<file path="src/rtl/tdc_pkg.sv">
// Shared types, default widths and the saturation helper for the TDC
// pair-difference path.
package tdc_pkg;

  localparam int DEF_IN_W  = 37;
  localparam int DEF_OUT_W = 20;

  // Widest signed value sat_signed() can clamp; covers IN_W+2 for any
  // timestamp width up to 62 bits.
  localparam int SAT_MAX_W = 64;

  typedef enum logic {
    IDLE   = 1'b0,  // no sample held
    HAVE_A = 1'b1   // first sample held, timer running
  } diff_state_e;

  // Clamp a sign-extended value into the signed range of a w-bit word.
  // The result is returned sign-extended, so comparing it with the input
  // tells whether clamping took place.
  function automatic logic signed [SAT_MAX_W-1:0] sat_signed(
    input logic signed [SAT_MAX_W-1:0] v,
    input int unsigned                 w
  );
    logic signed [SAT_MAX_W-1:0] one;
    logic signed [SAT_MAX_W-1:0] hi;
    logic signed [SAT_MAX_W-1:0] lo;
    one = SAT_MAX_W'(1);
    hi  = (one <<< (w - 1)) - one;
    lo  = -(one <<< (w - 1));
    if (v > hi) return hi;
    if (v < lo) return lo;
    return v;
  endfunction

endpackage

</file>
<file path="src/rtl/tdc_dval_delay.sv">
// Fixed-depth delay line for a result strobe, its overflow flag and its data.
// Data stages capture only when a valid result moves into them, so the last
// stage keeps presenting the most recent result between strobes.
module tdc_dval_delay #(
  parameter int DEPTH  = 0,
  parameter int DATA_W = 20
) (
  input  logic              clk,
  input  logic              rst,
  input  logic [DATA_W-1:0] in_data,
  input  logic              in_ovf,
  input  logic              in_valid,
  output logic [DATA_W-1:0] out_data,
  output logic              out_ovf,
  output logic              out_valid
);

  if (DEPTH == 0) begin : g_pass
    assign out_data  = in_data;
    assign out_ovf   = in_ovf & in_valid;
    assign out_valid = in_valid;
  end else begin : g_delay
    logic [DEPTH-1:0]  v_sr;
    logic [DEPTH-1:0]  o_sr;
    logic [DATA_W-1:0] d_sr [DEPTH];

    // Shift strobe and flag every cycle; advance data only behind a strobe.
    always_ff @(posedge clk or negedge rst) begin
      if (!rst) begin
        v_sr <= '0;
        o_sr <= '0;
        // NOTE: this array is a handful of flops, not a RAM, so it is reset
        // along with everything else and out_data reads 0 after reset.
        for (int i = 0; i < DEPTH; i++) d_sr[i] <= '0;
      end else begin
        v_sr[0] <= in_valid;
        o_sr[0] <= in_ovf;
        if (in_valid) d_sr[0] <= in_data;
        for (int i = 1; i < DEPTH; i++) begin
          v_sr[i] <= v_sr[i-1];
          o_sr[i] <= o_sr[i-1];
          if (v_sr[i-1]) d_sr[i] <= d_sr[i-1];
        end
      end
    end

    assign out_data  = d_sr[DEPTH-1];
    assign out_ovf   = o_sr[DEPTH-1] & v_sr[DEPTH-1];
    assign out_valid = v_sr[DEPTH-1];
  end

endmodule

</file>
<file path="src/rtl/tdc_pair_diff.sv">
// Pair-difference unit: groups consecutive timestamps into (first, second)
// pairs and emits second - first + OFFSET, saturated or truncated to OUT_W.
module tdc_pair_diff
  import tdc_pkg::*;
#(
  parameter int        IN_W       = DEF_IN_W,
  parameter int        OUT_W      = DEF_OUT_W,
  parameter int signed OFFSET     = 23,
  parameter int        TIMEOUT    = 1024,
  parameter int        DVAL_DELAY = 0
) (
  input  logic             clk,
  input  logic             rst,
  input  logic             dval,
  input  logic [IN_W-1:0]  mlt,
  input  logic             sync,
  input  logic             sat_en,
  output logic [OUT_W-1:0] out_data,
  output logic             o_dval,
  output logic             o_ovf,
  output logic             o_timeout,
  output logic [15:0]      pair_cnt
);

  localparam int R_W   = IN_W + 2;
  localparam int TMR_W = (TIMEOUT > 1) ? $clog2(TIMEOUT) : 1;

  diff_state_e       state;
  diff_state_e       state_nxt;
  logic [IN_W-1:0]   buf_a;
  logic [TMR_W-1:0]  timer;
  logic              take_first;
  logic              pair_done;
  logic              expire;

  // Pairing decisions. sync with dval restarts the pair on this sample; a
  // dval in the expiry cycle completes the pair instead of timing out.
  always_comb begin
    // NOTE: every output of this block gets a default first, so no path
    // leaves one unassigned and no latch is inferred.
    state_nxt  = state;
    take_first = 1'b0;
    pair_done  = 1'b0;
    expire     = 1'b0;
    if (TIMEOUT != 0) expire = (state == HAVE_A) && (timer == TMR_W'(TIMEOUT - 1));
    case (state)
      IDLE: begin
        if (dval) begin
          take_first = 1'b1;
          state_nxt  = HAVE_A;
        end
      end
      HAVE_A: begin
        if (dval && sync) begin
          take_first = 1'b1;
        end else if (dval) begin
          pair_done = 1'b1;
          state_nxt = IDLE;
        end else if (sync || expire) begin
          state_nxt = IDLE;
        end
      end
      default: state_nxt = IDLE;
    endcase
  end

  // The drop pulse lands in the expiry cycle itself, so it is qualified by
  // the same-cycle inputs that would otherwise rescue or abandon the pair.
  assign o_timeout = expire & ~dval & ~sync;

  // State, held first sample and inter-sample timer.
  always_ff @(posedge clk or negedge rst) begin
    if (!rst) begin
      state <= IDLE;
      buf_a <= '0;
      timer <= '0;
    end else begin
      // NOTE: registers take non-blocking assignments so every flop samples
      // pre-edge values regardless of statement order.
      state <= state_nxt;
      if (take_first) begin
        buf_a <= mlt;
        timer <= '0;
      end else if (state == HAVE_A) begin
        timer <= timer + TMR_W'(1);
      end
    end
  end

  // Difference in IN_W+1 signed bits, offset added in IN_W+2 signed bits.
  logic signed [IN_W:0]  diff;
  logic signed [R_W-1:0] r_comb;
  assign diff   = $signed({1'b0, mlt}) - $signed({1'b0, buf_a});
  assign r_comb = R_W'(diff) + R_W'(OFFSET);

  logic signed [R_W-1:0] r_q;
  logic                  sat_q;
  logic                  v1_q;

  // Stage 1: full-width result and the saturation mode of this pair.
  always_ff @(posedge clk or negedge rst) begin
    if (!rst) begin
      r_q      <= '0;
      sat_q    <= 1'b0;
      v1_q     <= 1'b0;
      pair_cnt <= '0;
    end else begin
      v1_q <= pair_done;
      if (pair_done) begin
        r_q      <= r_comb;
        sat_q    <= sat_en;
        pair_cnt <= pair_cnt + 16'd1;
      end
    end
  end

  logic signed [SAT_MAX_W-1:0] r_ext;
  logic signed [SAT_MAX_W-1:0] r_clamp;
  logic [OUT_W-1:0]            res_c;
  logic                        ovf_c;

  // Range check and output formatting of the stage-1 result.
  always_comb begin
    r_ext   = SAT_MAX_W'(r_q);
    r_clamp = sat_signed(r_ext, OUT_W);
    ovf_c   = (r_clamp != r_ext);
    res_c   = sat_q ? r_clamp[OUT_W-1:0] : r_q[OUT_W-1:0];
  end

  logic [OUT_W-1:0] res_q;
  logic             ovf_q;
  logic             v2_q;

  // Stage 2: formatted result; holds until the next pair arrives.
  always_ff @(posedge clk or negedge rst) begin
    if (!rst) begin
      res_q <= '0;
      ovf_q <= 1'b0;
      v2_q  <= 1'b0;
    end else begin
      v2_q <= v1_q;
      if (v1_q) begin
        res_q <= res_c;
        ovf_q <= ovf_c;
      end
    end
  end

  tdc_dval_delay #(
    .DEPTH  (DVAL_DELAY),
    .DATA_W (OUT_W)
  ) u_dval_delay (
    .clk       (clk),
    .rst       (rst),
    .in_data   (res_q),
    .in_ovf    (ovf_q),
    .in_valid  (v2_q),
    .out_data  (out_data),
    .out_ovf   (o_ovf),
    .out_valid (o_dval)
  );

endmodule

</file>
<file path="config.mk">
export PLATFORM = ihp-sg13g2
export DESIGN_NAME = tdc_pair_diff
export DESIGN_NICKNAME = d
export VERILOG_FILES = /design/src/rtl/tdc_pkg.sv /design/src/rtl/tdc_dval_delay.sv /design/src/rtl/tdc_pair_diff.sv
export SDC_FILE = /design/constraint.sdc
export NUM_CORES = 1
export LEC_CHECK = 0
export ABC_AREA = 1
export ABC_CLOCK_PERIOD_IN_PS = 3400
export BUFFER_PORTS_ARGS = -buffer_cell sg13g2_buf_2
export CORE_MARGIN = 25
export CORE_UTILIZATION = 50
export DETAILED_ROUTE_END_ITERATION = 10
export PLACE_DENSITY_LB_ADDON = 0.3
export SYNTH_ARGS = -nofsm -noshare
export SYNTH_HDL_FRONTEND = slang
export SYNTH_HIERARCHICAL = 1
export SYNTH_SLANG_ARGS = --single-unit
</file>
<file path="constraint.sdc">
create_clock -name clk -period 3.4 [get_ports clk]
set_input_delay 0.68 -clock clk [delete_from_list [all_inputs] [get_ports clk]]
set_output_delay 0.68 -clock clk [all_outputs]
set_load 0.01 [all_outputs]
</file>
==> results of run 1 <==
==> routing by layer <==
layer / wire (um) / track usage / up-vias
Metal5: 0 / 0 / -
Metal4: 453 / 0.000769 / 0
Metal3: 11400 / 0.125 / 73
Metal2: 12000 / 0.158 / 2843
Metal1: - / - / 3642
==> cells by family after synthesis <==
family | after synthesis | share of synthesized area
simple gates | 477 | 0.287
buf+inv | 197 | 0.0882
compound gates | 152 | 0.107
flops | 127 | 0.457
xor+xnor | 54 | 0.0576
mux | 2 | 0.00267
==> worst max-delay path, delay by kind of cell <==
| kind | cells | cell delay, ns |
|---|---|---|
| XOR/XNOR | 1 | 0.11 |
| buffers and inverters | 3 | 0.19 |
| AND/OR/NAND/NOR | 33 | 2.56 |
==> report_power, final <==
group          internal, uW  switching (uW)
sequential             2470             134
clock                  1390             558
combinational           431             552
total                  4290            1240
==> sequential cells by signal (all words and copies together), names as in the netlist <==
name      cells
timer        10
state         1
sat_q         1
res_q        20
r_q          39
v1_q          1
buf_a        37
pair_cnt     16
v2_q          1
ovf_q         1
==> through the flow <==
step,hold slack [ns],instance area (um^2),utilization
after floorplan,0.210,13600,-
after global placement,0.217,14700,0.549
after detailed placement,0.220,14700,0.549
after CTS,0.226,16200,0.606
after global routing,0.229,16300,0.612
final,0.224,16300,0.612
==> cell usage after synthesis <==
cell type	instances	area (um^2)
o21ai_1	65	590
nand3_1	35	318
a22oi_1	23	250
xnor2_1	40	581
nor3_2	3	49.0
a221oi_1	2	29.0
nand2_1	183	1330
nor2_2	7	76.2
nand2b_1	23	209
dfrbpq_1	127	6220
mux2_1	2	36.3
nor3_1	19	172
xor2_1	14	203
nor2_1	125	907
nand2b_2	1	14.5
nor2b_2	1	12.7
inv_4	2	21.8
buf_4	2	29.0
and2_1	8	72.6
a21oi_1	56	508
nand3b_1	6	76.2
and3_1	1	12.7
nor4_1	4	43.5
buf_1	42	305
inv_2	2	14.5
buf_8	1	23.6
inv_1	148	806
nand4_1	9	98.0
nand2_2	24	261
nor2b_1	27	245
or2_2	1	10.9
a21o_1	6	76.2
==> cell type report <==
type / count / area share
repair buffers: 186 / 0.0947
multi-input cells: 685 / 0.380
inverters: 152 / 0.0520
clock buffers: 49 / 0.0920
clock inverters: 1 / 0.000333
flip-flops and latches: 127 / 0.381
==> worst min path at each step <==
stage,startpoint,endpoint,slack [ns],depth (start not counted)
2_1_floorplan,v1_q$_DFF_PN0_,v2_q$_DFF_PN0_,0.21,0
4_1_cts,v1_q$_DFF_PN0_,v2_q$_DFF_PN0_,0.23,0
3_5_place_dp,v1_q$_DFF_PN0_,v2_q$_DFF_PN0_,0.22,0
3_3_place_gp,v1_q$_DFF_PN0_,v2_q$_DFF_PN0_,0.22,0
5_1_grt,v1_q$_DFF_PN0_,v2_q$_DFF_PN0_,0.23,0
6_report,v1_q$_DFF_PN0_,v2_q$_DFF_PN0_,0.22,0
==> repair_timing <==
item | in CTS | in global routing
resized for setup | 0 | 13
endpoints found under the setup margin | 0 | 8
setup buffers | 0 | 13
==> run summary, run 1 <==
The max-slew headroom at the worst pin came out at 0.871. By startpoint and endpoint, the worst setup path is classified as in -> reg. The fmax came out at 0.304 GHz. At the worst endpoint, the required time is around 3.7 ns. The multi-input logic area came out at around 6200 um^2. The global placer's final weighted congestion came out at between 0.5 and 0.6. The final setup skew is between 0.01 and 0.015 ns. The max-slew violation count is 0. After clock tree synthesis, the clock-pin slew on the worst setup and hold paths is roughly 0.020 ns.

For the pin with the worst max-slew slack, the measured transition is 0.324 ns. The final reports fail on fanout limit. The summed negative setup slack over all endpoints is 0 ns.

The cell seen most often among critical-path stages is nand2_2. A synthesized cell averages around 13 um^2. The core footprint is about 27000 um^2. The footprint of the flip-flops and latches came out at 6220 um^2.

The floorplan step set the die height to 215 um. The cell area after technology mapping is approximately 14000 um^2. The detailed router finished its first iteration with 236 violations.

The global route total overflow is 0. Setup repair after global routing could not meet its margin everywhere. The minimum clock period after layout came out at around 3.3 ns. The horizontal extent of the die came out at roughly 210 um.

The number of endpoints with negative hold slack in the final report came out at 0. The class of the tightest hold or removal check is reg -> reg. The synthesis-to-layout area growth came out at 20.2%. 0 antenna diodes ended up in the layout.

The initial core utilization came out at 0.510. The die area came out at roughly 46000 um^2. The count of max-cap constraint violations is 0. When the netlist entered floorplanning its net count stood at 1051. The count of placed standard cells in the final layout, fillers left out came out at 1200. For this run, the post-layout net count is 1243. The detail route stage leaves a number of antenna-violating nets equal to 0. The power after layout is 5540 uW. The count of standard-cell rows is between 40 and 50. The via count of the first global-routing pass came to 6868. The cell at the slowest stage of the critical path is nand3_1. The number of H-tree levels is 5.

The share of the Yosys chip area taken by registers is 0.457. In this run, post-CTS hold repair placed 0 buffers. The capturing element type of the critical path is a flop. The placement-stage worst setup slack came out at -0.154 ns. Entering global routing, the biggest net connects 17 pins. The I/O pin count came out at 81.

The total routing usage reported by global routing is 0.0702. The number of sinks driven by the clock tree is ~130. Of the cells placed in the final design, the portion with a size suffix greater than 1 is 0.150. The final number of setup-violating endpoints came out at 0. The max-fanout violation count is 1. Using the TritonRoute via totals, the vias-per-cell ratio works out to ~5.5. The final worst slack is between 0.1 and 0.15 ns. The power density of the placed cells came out at approximately 340 nW/um^2. The cell at the root of the clock tree is buf_8. The count of vias placed by the detailed router came out at between 6000 and 7000.

The fill cell instance count of the final layout is 1497. The capture instance of the worst register-to-register path is r_q[37]$_DFFE_PN0P_. The detailed-routing iteration count for the pre-antenna-repair pass came out at 4. Counting every instance in the synthesized netlist gives between 1000 and 1500. The flow ran to the end, but the final reports show violations. The total CTS buffers came out at 49. The most critical setup path has its endpoint at r_q[37]$_DFFE_PN0P_.

The final wirelength came out at around 24000 um. The post-route DRC violation count came out at 0. Data on the critical path arrives at its endpoint at around 3.5 ns. The delay of the slowest critical-path stage is between 0.15 and 0.2 ns. The commonest non-fill, non-tap cell in the layout is nand2_1. The initial antenna violation count is 0. The largest buffer count on any clock path is 3. In this run, placement finished with an instance count of approximately 1100.

The number of cells traversed by the worst register-to-register path came out at 34. The wire length of the first global-routing pass is ~38000 um. The half-perimeter wire length after placement is between 15000 and 20000 um. The total of buffers placed on input and output ports is 80. The worst register-to-register path begins at buf_a[1]$_DFFE_PN0P_. The critical path launch point type is an input port. In this run the worst path has a maximum fanout of 4. In this run, synthesis produced a sequential element count of around 130. The CTS tree is built. The register-to-register path setup slack is about 0.27 ns. The total number of tap cells came out at 0. The launching element of the worst setup path is mlt[1]. Dividing the detail-routed wire length by the instance count gives between 15 and 20 um. The total number of yosys warnings came out at 4. The source-to-sink clock delay at the later pin of the worst-skew pair is about 0.37 ns. In this run, distinct cell masters in the synthesized netlist total 32. In the layout the commonest cells are nand2_1, inv_1, dfrbpq_1.

The share of the cycle needed by the critical path after routing is 0.968. The total leakage power came out at 0.732 uW. IR analysis of the VDD net gives a maximum drop of 0.00998 V.
(Power assumes the default switching activity.)
==> run 2, diff against run 1 <==
--- a/config.mk
+++ b/config.mk
@@ -8,7 +8,7 @@
 export ABC_AREA = 1
 export ABC_CLOCK_PERIOD_IN_PS = 3400
 export BUFFER_PORTS_ARGS = -buffer_cell sg13g2_buf_2
-export CORE_MARGIN = 25
+export CORE_MARGIN = 22
 export CORE_UTILIZATION = 50
 export DETAILED_ROUTE_END_ITERATION = 10
 export PLACE_DENSITY_LB_ADDON = 0.3
==> run 2 against run 1 <==
Compared with the run above:
- total power shrank 0.12%
- via count grew 0.38%
- design area is the same
- sequential power is essentially flat
- die area shrank 5.5%
- largest cell class unchanged
- the flow still finishes with violations (fanout limit)
- register-to-register slack gained 0.13 ns
- utilization shrank 0.18 points
- maximum frequency grew 4.6%
- worst setup slack gained 0.14 ns
- worst hold slack lost 0.00058 ns
- critical path type unchanged
- combinational power is essentially flat
==> run summary, run 2 (same netlist as run 1, synthesis figures left out) <==
The max-slew violation count is 0. The worst vdd rail ir drop came out at approximately 0.0073 V. The max-fanout violation count came to 1. The final setup skew came out at about 0.011 ns. The global placer's final weighted congestion came out at 0.513. The wire length on Metal2 is between 10000 and 15000 um. The clock-pin slew of the registers on the worst-case setup and hold paths is approximately 0.020 ns. Total power for the finished layout comes to 5530 uW. The total CTS buffers is 49. The horizontal extent of the die is 209 um.

Measured on the finished design, the core utilization comes to 0.611. Along the worst path, the maximum fanout reaches 4. The number of cells traversed by the worst register-to-register path came out at 33.

The cell seen most often among critical-path stages is nand2_2. The source-to-sink clock delay at the later pin of the worst-skew pair came out at about 0.37 ns. The half-perimeter wire length after placement came out at around 18000 um. Dividing the detail-routed via count by the number of cells gives roughly 5.5. The startpoint identified for the worst register-to-register timing path is buf_a[1]$_DFFE_PN0P_. The placement-stage cell area came out at 14700 um^2. The total of buffers placed on input and output ports is 80. The cell at the root of the clock tree is buf_8. The library cell used most frequently in the layout, excluding fill and tap cells, is nand2_1.

The final instance area is 16300 um^2. TritonCTS built the clock tree. The total leakage power came out at roughly 0.75 uW. The register with the most flip-flops in the final layout is r_q.

On the critical path, the stage with the largest delay is an instance of nand3_1. The global route total overflow came out at 0. In this run the remaining antenna-violating nets after routing total 0. The I/O pin count is 81.

The quantity of hold-fixing buffers added after cts is 0. In the global route stage, overall resource usage came out at 0.0715. For the worst setup path, the data required time is around 3.6 ns. The total instance count after detailed placement is approximately 1100. The checks that failed: fanout limit.

The height of the die came out at between 200 and 250 um. The final worst hold slack came out at roughly 0.22 ns. The count of placed standard cells in the final layout, fillers left out is between 1000 and 1500.

Row generation in the floorplan step produced 43 rows. The worst setup path is launched from an input port. The endpoint arrival time on the critical path came out at approximately 3.4 ns. The critical path is of the in -> reg type. The register-to-register path setup slack came out at roughly 0.40 ns. Setup violations remaining at the end of the flow were counted as 0.

The power density of the placed cells is 338 nW/um^2. The average wire per standard cell is ~19 um. In the final layout, the registers with the most flip-flops are r_q (39), buf_a (37), res_q (20). In this run, the number of DRC markers left after iteration 0 of detailed routing was 250.

The largest buffer count on any clock path came out at 3. CTS saw between 100 and 150 sinks. The number of nets in the finished design came out at 1245. The share of the cycle needed by the critical path after routing came out at 0.926. The last element of the critical path is r_q[37]$_DFFE_PN0P_. The final wirelength is 23200 um. The count of max-cap constraint violations is 0. The initial core utilization came out at 0.508. Counting I/O delays and the setup requirement, the final critical path takes 3.15 ns. The worst register-to-register path ends at r_q[37]$_DFFE_PN0P_. The fmax is between 0.3 and 0.4 GHz. The Metal4 wire length came out at ~190 um.

The transition time of the tightest slew-check pin came out at just under 0.3 ns. The first detailed-routing pass ran for 4 iterations. The Metal4 usage in global routing came out at 0. 0 antenna diodes ended up in the layout.

The combinational power share came out at 0.178. The number of endpoints with negative hold slack in the final report is 0. The internal power consumption came out at roughly 4300 uW.

The Metal3 layer usage reported by global route is 0.129. The capturing element type of the critical path is a flop. The die area is 43700 um^2. The share of power burned in the clock network came out at 0.352.

The fraction of power spent switching nets is 0.223. The pin count of the biggest net entering global routing came out at 17. The max-slew headroom at the worst pin is 0.884. The initial antenna violation count is 0. The run finished, with violations left.

Tap insertion was completed with 0 tapcells. The power dissipated by switching net loads is 1240 uW. The register with the most flip-flops in the layout has 39 of them. The count of vias placed by the detailed router came out at approximately 6600. Leaving out fill and tap cells, the most frequent cells in the layout are nand2_1, inv_1, dfrbpq_1.

Tracing the worst setup path back leads to its startpoint at mlt[0]. The post-route DRC violation count came out at 0. The wire length of the first global-routing pass is roughly 38000 um. On the worst path, the slowest cell contributes a delay of around 0.15 ns. Metal2 is the most crowded layer.

The synthesis-to-layout area growth came out at 20.2%. Of the cells placed in the final design, the portion with a size suffix greater than 1 is 0.149. The wire length on Metal3 is approximately 12000 um.

The Metal2 track utilization from global routing is 0.161. The min-delay analysis places its worst path in the category reg -> reg. The via count of the first global-routing pass came out at around 6900.

The number of H-tree levels came out at 5. Of the total power, registers draw 0.470. The core footprint is around 27000 um^2.
## run 2: how the worst min path moves through the flow
stage,cells past startpoint,slack [ns],endpoint,startpoint
final,0,0.22,v2_q$_DFF_PN0_,v1_q$_DFF_PN0_
after global routing,0,0.23,v2_q$_DFF_PN0_,v1_q$_DFF_PN0_
after CTS,0,0.22,v2_q$_DFF_PN0_,v1_q$_DFF_PN0_
after detailed placement,0,0.22,v2_q$_DFF_PN0_,v1_q$_DFF_PN0_
after global placement,0,0.22,v2_q$_DFF_PN0_,v1_q$_DFF_PN0_
after floorplan,0,0.21,v2_q$_DFF_PN0_,v1_q$_DFF_PN0_
## run 2: critical path: cells and delay by family
kind / cells / cell delay [ns]
xor gates and xnor gates: 1 / 0.14
buffers and inverters: 4 / 0.18
and+or+nand+nor: 31 / 2.37
## run 2: repair_timing
| action | CTS | global route |
|---|---|---|
| setup buffers | 0 | 13 |
| setup endpoints to repair | 0 | 5 |
| gates resized for setup | 0 | 10 |
## run 2: power groups by stage
stage                     combinational (uW)  sequential (uW)  clock, uW
final                                    984             2600       1950
after global routing                    1120             2630       2050
after CTS                                981             2610       1970
after detailed placement                 973             2620          0
after global placement                   960             2610          0
after floorplan                          691             2580          0
## run 2: cell type report
type                       count  area, um^2
fill                        1451       10400
sequential                   127        6220
multi-input combinational    685        6210
timing repair buffer         188        1560
clock buffer                  49        1500
inverter                     152         849
clock inverter                 1        5.44
## run 2: layer usage
layer / vias to the layer above / part of all wire
Metal5: - / 0
Metal4: 0 / 0.0084
Metal3: 47 / 0.50
Metal2: 2899 / 0.49
Metal1: 3637 / -
## run 2: stage by stage
step,setup TNS [ns],setup slack [ns]
after floorplan,-0.199,-0.0912
after global placement,0,0.0490
after detailed placement,-0.158,-0.0736
after CTS,0,0.276
after global routing,-0.0788,-0.0527
final,0,0.253
==> run 3, diff against run 2 <==
--- a/config.mk
+++ b/config.mk
@@ -9,7 +9,7 @@
 export ABC_CLOCK_PERIOD_IN_PS = 3400
 export BUFFER_PORTS_ARGS = -buffer_cell sg13g2_buf_2
 export CORE_MARGIN = 22
-export CORE_UTILIZATION = 50
+export CORE_UTILIZATION = 45
 export DETAILED_ROUTE_END_ITERATION = 10
 export PLACE_DENSITY_LB_ADDON = 0.3
 export SYNTH_ARGS = -nofsm -noshare
==> run 3 against run 2 <==
Compared with the run above:
- the flow still finishes with violations (fanout limit)
- global-route usage is 0.38 points lower
- first-iteration DRC count shrank 25%
- worst setup slack worse by 0.037 ns
- worst hold slack worse by 0.0097 ns
- count of clock-buffer cells in the layout did not move
- total power barely moved
- clock power barely moved
- sequential power hardly changed
- combinational power up 0.8%
- critical path depth rose by 1
- maximum frequency shrank 1.2%
- largest cell class unchanged
==> run summary, run 3 (same netlist as run 1, synthesis figures left out) <==
The fill cell instance count of the final layout is about 1700. The max-slew headroom at the worst pin came out at 0.864. The top routing layer in use is Metal5. The proportion of power drawn by flip-flops and latches is 0.469. The global route total overflow came out at 0. The tree is rooted in a buf_8. The placement-stage cell area came out at between 10000 and 15000 um^2. The critical path launch point type is an input port.

The number of DRC markers after the initial detailed-route iteration is around 190. The power after layout came out at about 5500 uW. After detailed routing, the average wire length per cell comes to 19.2 um.

The worst setup path is captured at a flop. Of the total power, the share spent switching nets is 0.222. Buffers inserted during clock tree synthesis total between 40 and 50. The flow ran to the end, but the final reports show violations. For the worst setup path, the data arrival time is approximately 3.4 ns.

The delay of the slowest critical-path stage came out at around 0.16 ns. The number of H-tree levels is 5. The global placer's final weighted congestion came out at just over 0.5. The total of buffers placed on input and output ports is 80. The minimum clock period after layout came out at ~3.2 ns. The synthesis-to-layout area growth is 20.7%. In this run the critical register-to-register path is launched from buf_a[1]$_DFFE_PN0P_. The share of power burned in the clock network is 0.351. The clock-pin slew of the registers on the worst-case setup and hold paths is approximately 0.02 ns. The I/O pin count is around 80. The via count of the first global-routing pass is about 6800.

The combinational power share is 0.179. The final instance area came out at around 16000 um^2. The largest individual stage delay along the critical path comes from the cell nand3_1. The number of nets in the finished design came out at 1263.

The total leakage power is around 0.91 uW. The share of cells above drive strength 1 is 0.144. The clock passes through at most 3 buffers.

The total number of tap cells is 0. For the pin with the worst max-slew slack, the measured transition is 0.341 ns. The height of the die came out at 218 um.

The worst register-to-register path ends at r_q[37]$_DFFE_PN0P_. The launching element of the worst setup path is mlt[0]. The wire length on Metal3 is around 11000 um. Following the worst setup path forward leads to its endpoint at r_q[37]$_DFFE_PN0P_.

The internal power consumption is roughly 4300 uW. The initial antenna violation count came out at 0. The placement-stage worst setup slack is -0.178 ns. In the layout the commonest cells are nand2_1, inv_1, dfrbpq_1. The count of vias placed by the detailed router is between 6000 and 7000. The number of cells traversed by the worst register-to-register path is 34.

The family with the most delay on the worst path is simple AND/OR/NAND/NOR gates. The worst path required time came out at 3.65 ns. The quantity of hold-fixing buffers added after cts came out at 0. The horizontal extent of the die is 218 um. The die area is roughly 47000 um^2.

The count of standard-cell rows is 45. The number of antenna diodes in the final layout is 0. The source-to-sink clock delay at the later pin of the worst-skew pair came out at about 0.38 ns. The detailed router put a total of between 10000 and 15000 um of wire on Metal2. The detailed-routing iteration count for the pre-antenna-repair pass is 4. The half-perimeter wire length after placement came out at approximately 19000 um.

In this run the worst hold path is classified as reg -> reg. The number of endpoints with negative hold slack in the final report came out at 0. The number of sinks driven by the clock tree came out at ~130.

The share of the cycle needed by the critical path after routing is 0.937. The power dissipated by switching net loads is between 1000 and 1500 uW. The remaining number of nets flagged by the antenna check after routing came out at 0. TritonCTS built the clock tree. The worst vdd rail ir drop is roughly 0.014 V.

The fmax is around 0.31 GHz. The count of max-cap constraint violations is 0. The max-fanout violation count was 1.

The register-to-register path setup slack is a little over 0.4 ns. The critical path is of the in -> reg type. The region available for standard cell placement spans roughly 30000 um^2. The final worst slack is between 0.2 and 0.25 ns.

The register with the most flip-flops in the final layout is r_q. The register with the most flip-flops in the layout has 39 of them. The total routing usage reported by global routing is 0.0678. The maximum fanout encountered on the critical timing path is 5. For this design the ratio of total power to cell area is approximately 340 nW/um^2. In the final layout, the registers with the most flip-flops are r_q (39), buf_a (37), res_q (20). After detailed routing, the number of vias per cell comes to approximately 5.4. The max-slew violation count is 0. The final wirelength came out at roughly 23000 um.

The number of cells on the critical path came out at 37. The post-route DRC violation count came out at 0. The commonest non-fill, non-tap cell in the layout is nand2_1. The checks that failed: fanout limit. The first global-routing pass estimated between 30000 and 40000 um of wire.

The initial core utilization is 0.460. The cell seen most often among critical-path stages is nand2_2. The final setup skew is roughly 0.019 ns. Entering global routing, the biggest net connects 17 pins. The Metal4 wire length is about 230 um. The final number of setup-violating endpoints came out at 0. For this run, the share of the core covered by cells in the final layout is 0.556. The number of buffers and inverters on the critical path is 3.
## run 3: changes by cell type in the layout (fill, tap and decap cells not counted), moves of 2 or more
cell,previous run,this run
buf_1,106,125
buf_8,36,33
nand2_1,176,179
nand2_2,31,28
buf_2,79,81
## run 3: layout make-up
| cell class | instances | area (um^2) | area share |
|---|---|---|---|
| flip-flops and latches | 127 | 6220 | 0.379 |
| inverters | 152 | 849 | 0.0517 |
| clock buffers | 49 | 1500 | 0.0916 |
| repair buffers | 206 | 1640 | 0.100 |
| multi-input cells | 685 | 6200 | 0.377 |
| clock inverters | 1 | 5.44 | 0.000331 |
## run 3: power groups by stage
stage	Sequential [uW]	Combinational, uW	Clock (uW)
after floorplan	2580	691	0
after global placement	2610	980	0
after detailed placement	2610	993	0
after CTS	2600	997	1970
after global routing	2630	1130	2040
final	2600	992	1940
## run 3: layer usage
layer,vias to the layer above,GRT usage
Metal5,-,0
Metal4,2,0
Metal3,65,0.117
Metal2,2834,0.158
Metal1,3689,-
## run 3: worst register-to-register path: cells and delay by family, from the launching register on
family | cells | stage delay (ns)
AND/OR/NAND/NOR | 32 | 2.45
flip-flops | 1 | 0.18
XOR/XNOR | 1 | 0.13
buffers and inverters | 1 | 0.11
## run 3: what timing repair did
action | in CTS | in global routing
setup buffers | 0 | 12
gates resized for setup | 0 | 5
setup endpoints to repair | 0 | 5
## run 3: how the worst min path moves through the flow
stage / start / end / cells after the start
final: v1_q$_DFF_PN0_ / v2_q$_DFF_PN0_ / 0
after global routing: v1_q$_DFF_PN0_ / v2_q$_DFF_PN0_ / 0
after global placement: v1_q$_DFF_PN0_ / v2_q$_DFF_PN0_ / 0
after CTS: v1_q$_DFF_PN0_ / v2_q$_DFF_PN0_ / 0
after detailed placement: v1_q$_DFF_PN0_ / v2_q$_DFF_PN0_ / 0
after floorplan: v1_q$_DFF_PN0_ / v2_q$_DFF_PN0_ / 0
## run 3: stage by stage
stage / hold slack, ns / instances / setup TNS [ns]
floorplan: 0.210 / 1009 / -0.199
global placement: 0.219 / 1158 / -0.0398
detailed placement: 0.218 / 1158 / -0.735
CTS: 0.216 / 1208 / 0
global route: 0.208 / 1220 / -0.148
finish: 0.214 / 1220 / 0
